**config.mk**
```make
export PLATFORM = asap7
export DESIGN_NAME = rv_dmem_arb
export DESIGN_NICKNAME = d
export VERILOG_FILES = /design/src/rtl/rv_dmem_arb.sv
export SDC_FILE = /design/constraint.sdc
export NUM_CORES = 1
export LEC_CHECK = 0
export ABC_AREA = 1
export BUFFER_PORTS_ARGS = -buffer_cell BUFx2_ASAP7_75t_R
export CORE_MARGIN = 1.2
export CORE_UTILIZATION = 27
export CORNER = BC
export DETAILED_ROUTE_END_ITERATION = 8
export PLACE_DENSITY = 0.81
export RECOVER_POWER = 50
export SKIP_LAST_GASP = 1
export SLEW_MARGIN = 20
export SYNTH_ARGS = -nofsm -noshare
export SYNTH_HDL_FRONTEND = slang
export SYNTH_SLANG_ARGS = --single-unit
```
**constraint.sdc**
```tcl
# times in ps, capacitances in fF
create_clock -name clk -period 134 [get_ports clk]
set_clock_uncertainty 10 [all_clocks]
set_input_delay 13.4 -clock clk [delete_from_list [all_inputs] [get_ports clk]]
set_output_delay 13.4 -clock clk [all_outputs]
set_load 0.5 [all_outputs]
```
**src/rtl/rv_dmem_arb.sv**
```systemverilog
// Data-memory port arbiter: the core LSU has fixed priority over a valid/ready debug requester.
// Define RV_DMEM_ARB_STARVE_EN to build the starvation counter that forces a debug grant.
module rv_dmem_arb #(
  parameter int MEM_SIZE_BYTES = 64,
  parameter int STARVE_LIMIT   = 8
) (
  input  logic        clk,
  input  logic        rst,
  input  logic [31:0] core_addr_Q103H,
  input  logic [31:0] core_wr_data_Q103H,
  input  logic        core_wr_en_Q103H,
  input  logic        core_rd_en_Q103H,
  input  logic [3:0]  core_byte_en_Q103H,
  input  logic        core_is_signed_Q103H,
  output logic        core_stall_Q103H,
  output logic [31:0] core_rd_data_Q104H,
  input  logic        dbg_req_valid,
  output logic        dbg_req_ready,
  input  logic [31:0] dbg_req_addr,
  input  logic        dbg_req_wr,
  input  logic [31:0] dbg_req_wr_data,
  input  logic [3:0]  dbg_req_byte_en,
  output logic        dbg_rsp_valid,
  output logic [31:0] dbg_rsp_rd_data,
  output logic        dbg_rsp_err,
  output logic [31:0] mem_addr_Q103H,
  output logic [31:0] mem_wr_data_Q103H,
  output logic        mem_wr_en_Q103H,
  output logic        mem_is_signed_Q103H,
  output logic [3:0]  mem_byte_en_Q103H,
  input  logic [31:0] mem_rd_data_Q104H
);
  typedef enum logic [1:0] {TAG_NONE, TAG_CORE, TAG_DBG, TAG_DBG_ERR} tag_e;

  logic w_core_req, w_force, w_core_gnt, w_dbg_gnt, w_dbg_oor;
  tag_e r_tag;
  logic r_dbg_wr;

  assign w_core_req = core_rd_en_Q103H | core_wr_en_Q103H;

`ifdef RV_DMEM_ARB_STARVE_EN
  localparam int CW = $clog2(STARVE_LIMIT + 1);
  logic [CW-1:0] r_starve_cnt;

  // Counter only reaches the limit while debug is still waiting, so the force cycle clears it.
  assign w_force          = dbg_req_valid & (r_starve_cnt == CW'(STARVE_LIMIT));
  assign core_stall_Q103H = w_force;

  always_ff @(posedge clk or posedge rst) begin
    if (rst)                              r_starve_cnt <= '0;
    else if (!dbg_req_valid || w_dbg_gnt) r_starve_cnt <= '0;
    else                                  r_starve_cnt <= r_starve_cnt + 1'b1;
  end
`else
  logic w_unused_cfg;
  assign w_unused_cfg     = ^STARVE_LIMIT;
  assign w_force          = 1'b0;
  assign core_stall_Q103H = 1'b0;
`endif

  // Grants are masked during reset so every output reads as idle while rst is high.
  assign w_core_gnt    = ~rst & w_core_req & ~w_force;
  assign w_dbg_gnt     = ~rst & dbg_req_valid & ~w_core_gnt;
  assign dbg_req_ready = w_dbg_gnt;
  assign w_dbg_oor     = dbg_req_addr >= 32'(MEM_SIZE_BYTES);

  always_comb begin
    mem_addr_Q103H      = '0;
    mem_wr_data_Q103H   = '0;
    mem_wr_en_Q103H     = 1'b0;
    mem_is_signed_Q103H = 1'b0;
    mem_byte_en_Q103H   = '0;
    if (w_core_gnt) begin
      mem_addr_Q103H      = core_addr_Q103H;
      mem_wr_data_Q103H   = core_wr_data_Q103H;
      mem_wr_en_Q103H     = core_wr_en_Q103H;
      mem_is_signed_Q103H = core_is_signed_Q103H;
      mem_byte_en_Q103H   = core_byte_en_Q103H;
    end else if (w_dbg_gnt) begin
      mem_addr_Q103H    = dbg_req_addr;
      mem_wr_data_Q103H = dbg_req_wr_data;
      mem_wr_en_Q103H   = dbg_req_wr & ~w_dbg_oor;
      mem_byte_en_Q103H = dbg_req_byte_en;
    end
  end

  always_ff @(posedge clk or posedge rst) begin
    if (rst) begin
      r_tag    <= TAG_NONE;
      r_dbg_wr <= 1'b0;
    end else begin
      r_dbg_wr <= dbg_req_wr;
      if (w_core_gnt)     r_tag <= TAG_CORE;
      else if (w_dbg_gnt) r_tag <= w_dbg_oor ? TAG_DBG_ERR : TAG_DBG;
      else                r_tag <= TAG_NONE;
    end
  end

  assign core_rd_data_Q104H = (r_tag == TAG_CORE) ? mem_rd_data_Q104H : 32'd0;
  assign dbg_rsp_valid      = (r_tag == TAG_DBG) | (r_tag == TAG_DBG_ERR);
  assign dbg_rsp_err        = (r_tag == TAG_DBG_ERR);
  assign dbg_rsp_rd_data    = (r_tag == TAG_DBG && !r_dbg_wr) ? mem_rd_data_Q104H : 32'd0;
endmodule

```
## Word level (Yosys, flattened, before mapping)

Index checks and enable logic that the tools add are counted.

| operators by class | value |
|---|---|
| multiply operators | 0 |
| div/mod/pow operators | 0 |
| shifts and indexed selects | 0 |
| bitwise logic cells | 9 |
| equal/unequal tests | 3 |
| add/subtract/negate cells | 0 |
| reductions and logical operators | 2 |
| mux-type cells | 14 |
| magnitude comparators | 1 |

Operators by type and width:

| operator | number |
|---|---|
| 32-bit two-way mux | 6 |
| 32-bit by 7-bit greater-or-equal comparator with 1-bit output (second input constant) | 1 |
| 4-bit two-way mux | 2 |
| 1-bit bitwise AND | 4 |
| 2-bit equality test (second input constant) | 2 |
| 1-bit two-way mux | 4 |
| 2-bit two-way mux | 2 |
| 1-bit inverter | 3 |
| 2-bit by 1-bit equality test with 1-bit output (second input constant) | 1 |
| 1-bit OR | 2 |
| 1-bit logical AND | 1 |
| 1-bit logical NOT | 1 |

| storage, ports and cells | value |
|---|---|
| latch bits | 0 |
| RAM bits | 0 |
| ROM bits | 0 |
| memories kept | 0 |
| logic and storage cells | 31 |
| register bits after elaboration | 3 |
| output and inout bits | 138 |

## Longest topological paths before layout

Gate-level depths: netlist of run 1.

| logic depth | value |
|---|---|
| depth in word-level cells | 6 |
| gate-level depth with buffers | 6 |
| depth with buffers taken out | 6 |

## Worst setup path after synthesis of run 1

No wires, ideal clock.

| timing | value |
|---|---|
| path type | reg2out |
| start point | reg r_tag[1] |
| end point | out dbg_rsp_rd_data[11] |
| cell stages (with the launch flop) | 6 |
| required time | 110.6 ps |
| arrival time | 116.5 ps |
| setup slack | -5.9 ps |
| cell sequence | DFFASRHQNx1 > BUFx3 > INVx3 > AND3x4 > BUFx2 > AND2x2 |

| on the way | value |
|---|---|
| cells in the longest elaborated chain, start to end | 3 |

RTL lines:

| what | line | source |
|---|---|---|
| from (decl) | 36 | `tag_e r_tag;` |
| from (signal assigned) | 94 | `else if (w_dbg_gnt) r_tag <= w_dbg_oor ? TAG_DBG_ERR : TAG_DBG;` |
| 2-bit equality test | 102 | `assign dbg_rsp_rd_data = (r_tag == TAG_DBG && !r_dbg_wr) ? mem_rd_data_Q104H : 32'd0;` |
| 1-bit logical AND | 102 |  |
| 32-bit two-way mux | 102 |  |
| to (decl) | 24 | `output logic [31:0] dbg_rsp_rd_data,` |

Every way passes these cells.

## Final worst setup path of run 1

| timing | value |
|---|---|
| start point | reg r_tag[1] |
| end point | out core_rd_data_Q104H[6] |

| on the way | value |
|---|---|
| cells in the longest elaborated chain, start to end | 2 |

RTL lines:

| what | line | source |
|---|---|---|
| 2-bit by 1-bit equality test with 1-bit output | 99 | `assign core_rd_data_Q104H = (r_tag == TAG_CORE) ? mem_rd_data_Q104H : 32'd0;` |
| 32-bit two-way mux | 99 |  |
| to (decl) | 16 | `output logic [31:0] core_rd_data_Q104H,` |

Every way passes these cells.

==> flow_metrics.py, run 1 <==
metrics = {
    "status": {
        "violations": "negative setup slack",
        "status": "complete, but fails checks",
    },
    "sta": {
        "rsz0062_at_grt": "true",
        "tightestPinTransition_ps": 44.05,
        "holdWs_ps": 5.970,
        "max-slew-margin-rel": 0.8624,
        "finalCriticalPeriod_ps": 170.4,
        "final.setup.worst_slack_ps": -36.37,
        "timing.final.hold_violations": 0,
        "final_max_slew_viol_count": 0,
        "setup_viol": 133,
        "fin_crit_sh": 1.271,
        "fmax_mhz": 5870,
        "finalSetupTns_ps": -2545,
    },
    "cells_and_area": {
        "fillerInstances": 394,
        "final_common_cell": "BUFx2",
        "final_cell_mix": "BUFx2, AO32x1, BUFx3",
        "diodes": 0,
        "drive_gt1_frac": 0.7404,
        "final_nets": 723,
        "area_delta_synth_final_pct": 138.5,
    },
    "clock_network": {
        "cts_buffer_depth": 2,
        "cts_root_buf": "BUFx2",
        "cts_buffers": 3,
        "clk_pin_slew_ps": 7,
        "clock-sinks": 3,
        "htreeDepth": 1,
        "cts_tree": "done",
    },
    "hold_path": {
        "hold_path.class": "primary input to register",
        "min_from": "dbg_req_wr",
        "whs_path_depth": 3,
        "holdPathEnd": "r_dbg_wr",
    },
    "critical_path": {
        "crit_required_ps": 111,
        "critical_path.max_fanout": 33,
        "setup.worst_path.start_class": "register",
        "critical_path_arrival_ps": 147,
        "critPathCaptureType": "output port",
        "critPathKind": "register to output port",
    },
    "placement": {
        "dpl_worst_slack_ps": -11.88,
        "portBuffers": 311,
        "gp_congestion": 0.6019,
        "hpwl_mm": 1.168,
    },
    "floorplan": {
        "coreArea_um2": 80.35,
        "die_width_um": 11.46,
        "core.rowCount": 33,
        "die_area_um2": 131.4,
        "die_y_um": 11.46,
        "initial_core_util": 0.2760,
        "pin_count": 313,
    },
    "logic_synthesis": {
        "synth_area_per_cell_um2": 0.1027,
        "synthCells": 216,
        "netlist_area_um2": 22.18,
        "ys_warn_count": 1,
        "ys_types": 21,
        "ys_seq_elements": 3,
        "synth_seq_area_share": 0.05128,
    },
    "pwr": {
        "power_uw": 528.4,
        "p_per_area_nw_per_um2": 9992,
        "cellLeakagePower_nw": 35.80,
        "peakVddDrop_mv": 2.149,
    },
    "routing": {
        "route.m3.wl_um": 609,
        "drc": 0,
        "via_count": 4166,
        "drt_iter0_drc": 95,
        "drtPass1Iterations": 4,
        "antenna_left": 0,
        "wl_m2_um": 440,
        "drt-total-wl_mm": 1.491,
        "post_drt_wl_per_cell_um": 2.432,
        "viasPerCell": 6.796,
        "wl_m4_um": 316,
    },
    "global_route": {
        "grt_pass1_vias": 3998,
        "gr-total-overflow": 0,
        "grt_max_degree": 46,
        "grt_pass1_wl_mm": 2.110,
        "grtUsageTotal": 0.1238,
    },
    "run": {
        "maxCapViolCount": 0,
    },
}
per-layer routing:
| metal | global-route usage | part of all wire | vias up |
|---|---|---|---|
| M1 | - | - | 1516 |
| M2 | 0.2233 | 0.30 | 2013 |
| M3 | 0.2156 | 0.41 | 516 |
| M4 | 0.1134 | 0.21 | 121 |
| M5 | 0.06393 | 0.083 | 0 |
| M6 | 0 | 0 | 0 |
| M7 | 0 | 0 | - |
report_power, final:
group	internal (mW)	switching, mW	leakage (nW)
Clock	0.0389	0.0184	0.174
Sequential	0.0263	0.00214	0.338
Combinational	0.278	0.165	35.3
per-stage QoR:
step	cell area, um^2	utilization	instances
after CTS	50.55	0.6291	602
after detailed placement	45.72	0.5690	577
final	52.88	0.6581	613
after global routing	52.88	0.6581	613
after global placement	45.72	0.5690	577
after floorplan	22.37	-	218
Yosys cell counts:
master       number  area share
AND2x2           36        0.14
NAND2x1           8       0.032
NOR3x1            1      0.0072
INVx4             1      0.0039
INVx3             1      0.0033
BUFx12f           2       0.024
INVx1             3      0.0059
NAND3x1           2       0.014
TIEHIx1           1      0.0020
BUFx2            26       0.085
TIELOx1           1      0.0020
NAND2x2           1      0.0066
BUFx3             4       0.016
NOR2x1           18       0.071
AND3x4            1      0.0092
NOR2x2            2       0.013
DFFASRHQNx1       3       0.051
OAI21x1           2       0.011
AND2x4            2       0.013
AND3x1           33        0.13
AO32x1           68        0.36
sequential cells by signal (all words and copies together) (netlist names):
signal	count
r_tag	2
r_dbg_wr	1
worst max-delay path, stage by stage, from the launching register on:
cell         delay [ps]
DFFASRHQNx1          46
BUFx5                33
AND3x1               21
BUFx2                14
how the worst max path moves through the flow:
stage / start / endpoint / cells after the start
3_3_place_gp: r_tag[1] / dbg_rsp_rd_data[2] / 4
5_1_grt: r_tag[1] / core_rd_data_Q104H[5] / 3
6_report: r_tag[1] / core_rd_data_Q104H[6] / 3
4_1_cts: r_tag[0] / dbg_rsp_rd_data[16] / 4
3_5_place_dp: r_tag[1] / dbg_rsp_rd_data[16] / 4
2_1_floorplan: r_tag[1] / dbg_rsp_rd_data[10] / 5
kinds of logic (layout without fill, tap and decap cells):
| group | Yosys count | count (layout) | share of synthesized area |
|---|---|---|---|
| AND/OR/NAND/NOR | 104 | 108 | 0.4385 |
| AO/OA/AOI/OAI | 70 | 70 | 0.3682 |
| buffers and inverters | 37 | 362 | 0.1381 |
| flip-flops | 3 | 3 | 0.05128 |
| other | 2 | 4 | 0.003945 |
area by class of cell:
type | count | area [um^2] | share of cell area
inverters | 5 | 0.2479 | 0.004687
multi-input cells | 178 | 19.70 | 0.3725
clock buffers | 4 | 0.2916 | 0.005514
flip-flops and latches | 3 | 1.137 | 0.02151
well taps | 66 | 1.925 | 0.03639
tie cells | 4 | 0.1750 | 0.003309
repair buffers | 353 | 29.41 | 0.5561
repair_timing:
action                                 in CTS  in global routing
setup endpoints to repair                 133                133
endpoints found under the hold margin       4                  0
gates cloned                               13                  7
setup buffers                               5                  4
gates resized for setup                    78                 54
pin swaps                                  35                 38
hold buffers                                3                  0
Note: power is estimated with default switching activity, not from simulation.
==> run 2: changes to the inputs <==
--- a/config.mk
+++ b/config.mk
@@ -7,13 +7,12 @@
 export LEC_CHECK = 0
 export ABC_AREA = 1
 export BUFFER_PORTS_ARGS = -buffer_cell BUFx2_ASAP7_75t_R
-export CORE_MARGIN = 1.2
-export CORE_UTILIZATION = 27
+export CORE_AREA = 0.5 0.5 10.3 10.5
 export CORNER = BC
 export DETAILED_ROUTE_END_ITERATION = 8
-export PLACE_DENSITY = 0.81
+export DIE_AREA = 0 0 10.8 11
+export PLACE_DENSITY = 0.71
 export RECOVER_POWER = 50
-export SKIP_LAST_GASP = 1
 export SLEW_MARGIN = 20
 export SYNTH_ARGS = -nofsm -noshare
 export SYNTH_HDL_FRONTEND = slang
==> flow_metrics.py, run 2 (synthesis results as in run 1) <==
metrics = {
    "status": {
        "status": "complete, but fails checks",
        "violations": "negative setup slack",
    },
    "global_route": {
        "gr-total-overflow": 0,
        "grt_max_degree": 34,
        "grtUsageTotal": 0.1192,
        "grt_pass1_wl_mm": 1.835,
        "grt_pass1_vias": 3981,
    },
    "routing": {
        "via_count": 4151,
        "viasPerCell": 6.728,
        "drc": 0,
        "drt-total-wl_mm": 1.328,
        "route.m3.wl_um": 628,
        "drtPass1Iterations": 4,
        "routed.top_layer": "M5",
        "antenna_left": 0,
        "drt_iter0_drc": 93,
        "wl_m4_um": 251,
        "post_drt_wl_per_cell_um": 2.152,
        "wl_m2_um": 363,
    },
    "critical_path": {
        "setup.worst_path.start_class": "register",
        "critical_path_arrival_ps": 147,
        "crit_required_ps": 111,
        "critPathKind": "register to output port",
        "critical_path.max_fanout": 8,
        "cp-startpoint": "r_tag[1]",
        "critPathCaptureType": "output port",
        "worstSetupEndpoint": "dbg_rsp_rd_data[14]",
    },
    "sta": {
        "rsz0062_at_grt": "true",
        "fin_crit_sh": 1.271,
        "final_max_slew_viol_count": 0,
        "setup_viol": 133,
        "tightestPinTransition_ps": 40.84,
        "holdWs_ps": 6.654,
        "max-slew-margin-rel": 0.8724,
        "finalCriticalPeriod_ps": 170.3,
        "final.setup.worst_slack_ps": -36.33,
        "timing.final.hold_violations": 0,
        "fmax_mhz": 5871,
    },
    "cells_and_area": {
        "final_nets": 721,
        "final_cell_mix": "BUFx2, BUFx3, AO32x1",
        "regArea_um2": 1.137,
        "biggestRegsByFlops": "r_tag: 2 flops, r_dbg_wr: 1 flops",
        "fillerInstances": 512,
        "fin_cells": 617,
        "final_common_cell": "BUFx2",
        "drive_gt1_frac": 0.7413,
        "largest_register": "r_tag",
        "area_delta_synth_final_pct": 143.5,
        "largest_reg_flops": 2,
        "multi_input_area_um2": 20.28,
        "diodes": 0,
    },
    "floorplan": {
        "die_area_um2": 118.8,
        "pin_count": 313,
        "core.rowCount": 36,
        "coreArea_um2": 94.48,
        "initial_core_util": 0.2347,
        "die_y_um": 11,
        "die_width_um": 10.80,
    },
    "clock_network": {
        "clock-sinks": 3,
        "cts_root_buf": "BUFx2",
        "cts_buffer_depth": 2,
        "cts_tree": "done",
        "clk_pin_slew_ps": 7,
        "cts_buffers": 3,
        "htreeDepth": 1,
    },
    "pwr": {
        "p_per_area_nw_per_um2": 9915,
        "cellLeakagePower_nw": 37.32,
        "peakVddDrop_mv": 2.332,
    },
    "hold_path": {
        "hold_path.class": "primary input to register",
    },
    "run": {
        "maxCapViolCount": 0,
    },
    "placement": {
        "gp_congestion": 0.6178,
        "hpwl_um": 986.4,
        "portBuffers": 311,
        "dpl.cell_count": 584,
    },
}
## run 2: cell count changes in the layout (fill, tap and decap cells not counted)
cell | previous run | this run
BUFx4 | 0 | 1
BUFx4f | 3 | 2
BUFx12f | 5 | 6
INVx1 | 4 | 3
AND2x2 | 19 | 9
AND2x4 | 20 | 30
INVx5 | 0 | 1
BUFx2 | 261 | 239
BUFx3 | 65 | 84
## run 2: worst min path at each step
stage,endpoint,cells after the start,start
floorplan,r_dbg_wr,1,rst
global placement,r_dbg_wr,1,dbg_req_wr
detailed placement,r_dbg_wr,1,dbg_req_wr
CTS,r_tag[1],4,rst
global route,r_dbg_wr,3,dbg_req_wr
finish,r_dbg_wr,3,dbg_req_wr
## run 2: what timing repair did
action,CTS,global route
pin swaps,54,13
endpoints found under the hold margin,4,0
resized for setup,111,66
setup buffers,7,2
endpoints found under the setup margin,133,134
hold buffers,3,0
gates cloned,13,6
## run 2: critical path, stage by stage, from the launching register on
cell and delay, ps:
DFFASRHQNx1 47, INVx3 15, AND3x4 29, AND2x4 17
BUFx3 11
## run 2: cell type report
class | count | area share
Multi-Input combinational cell | 178 | 0.3755
Timing Repair Buffer | 351 | 0.5502
Tie cell | 4 | 0.003240
Clock buffer | 4 | 0.005400
Sequential cell | 3 | 0.02106
Tap cell | 72 | 0.03888
Inverter | 5 | 0.005670
## run 2: layer usage
metal  global-route usage  vias to the layer above
M7                      0                        -
M6                      0                        0
M5                0.04188                        0
M4                0.07196                      132
M3                 0.2443                      515
M2                 0.2228                     1992
M1                      -                     1512
## run 2: metrics by stage
stage | instance area [um^2] | TNS, ps | total power [mW] | utilization | worst slack [ps]
4_1_cts | 51.13 | -2274 | 0.5127 | 0.5412 | -33.63
2_1_floorplan | 22.37 | -54.46 | 0.1688 | - | -1.815
6_report | 54.00 | -2784 | 0.5354 | 0.5716 | -36.33
3_3_place_gp | 46.04 | -726.5 | 0.3913 | 0.4873 | -9.438
3_5_place_dp | 46.04 | -946.4 | 0.3938 | 0.4873 | -11.77
5_1_grt | 54.00 | -3237 | 0.5530 | 0.5716 | -40.07
## run 2: power by group
part           switching [mW]  leakage, nW  internal [mW]  total, mW
Clock                  0.0177        0.174         0.0389     0.0566
Combinational           0.167         36.8          0.283      0.451
Sequential            0.00190        0.338         0.0263     0.0282
Total                   0.187         37.3          0.348      0.535
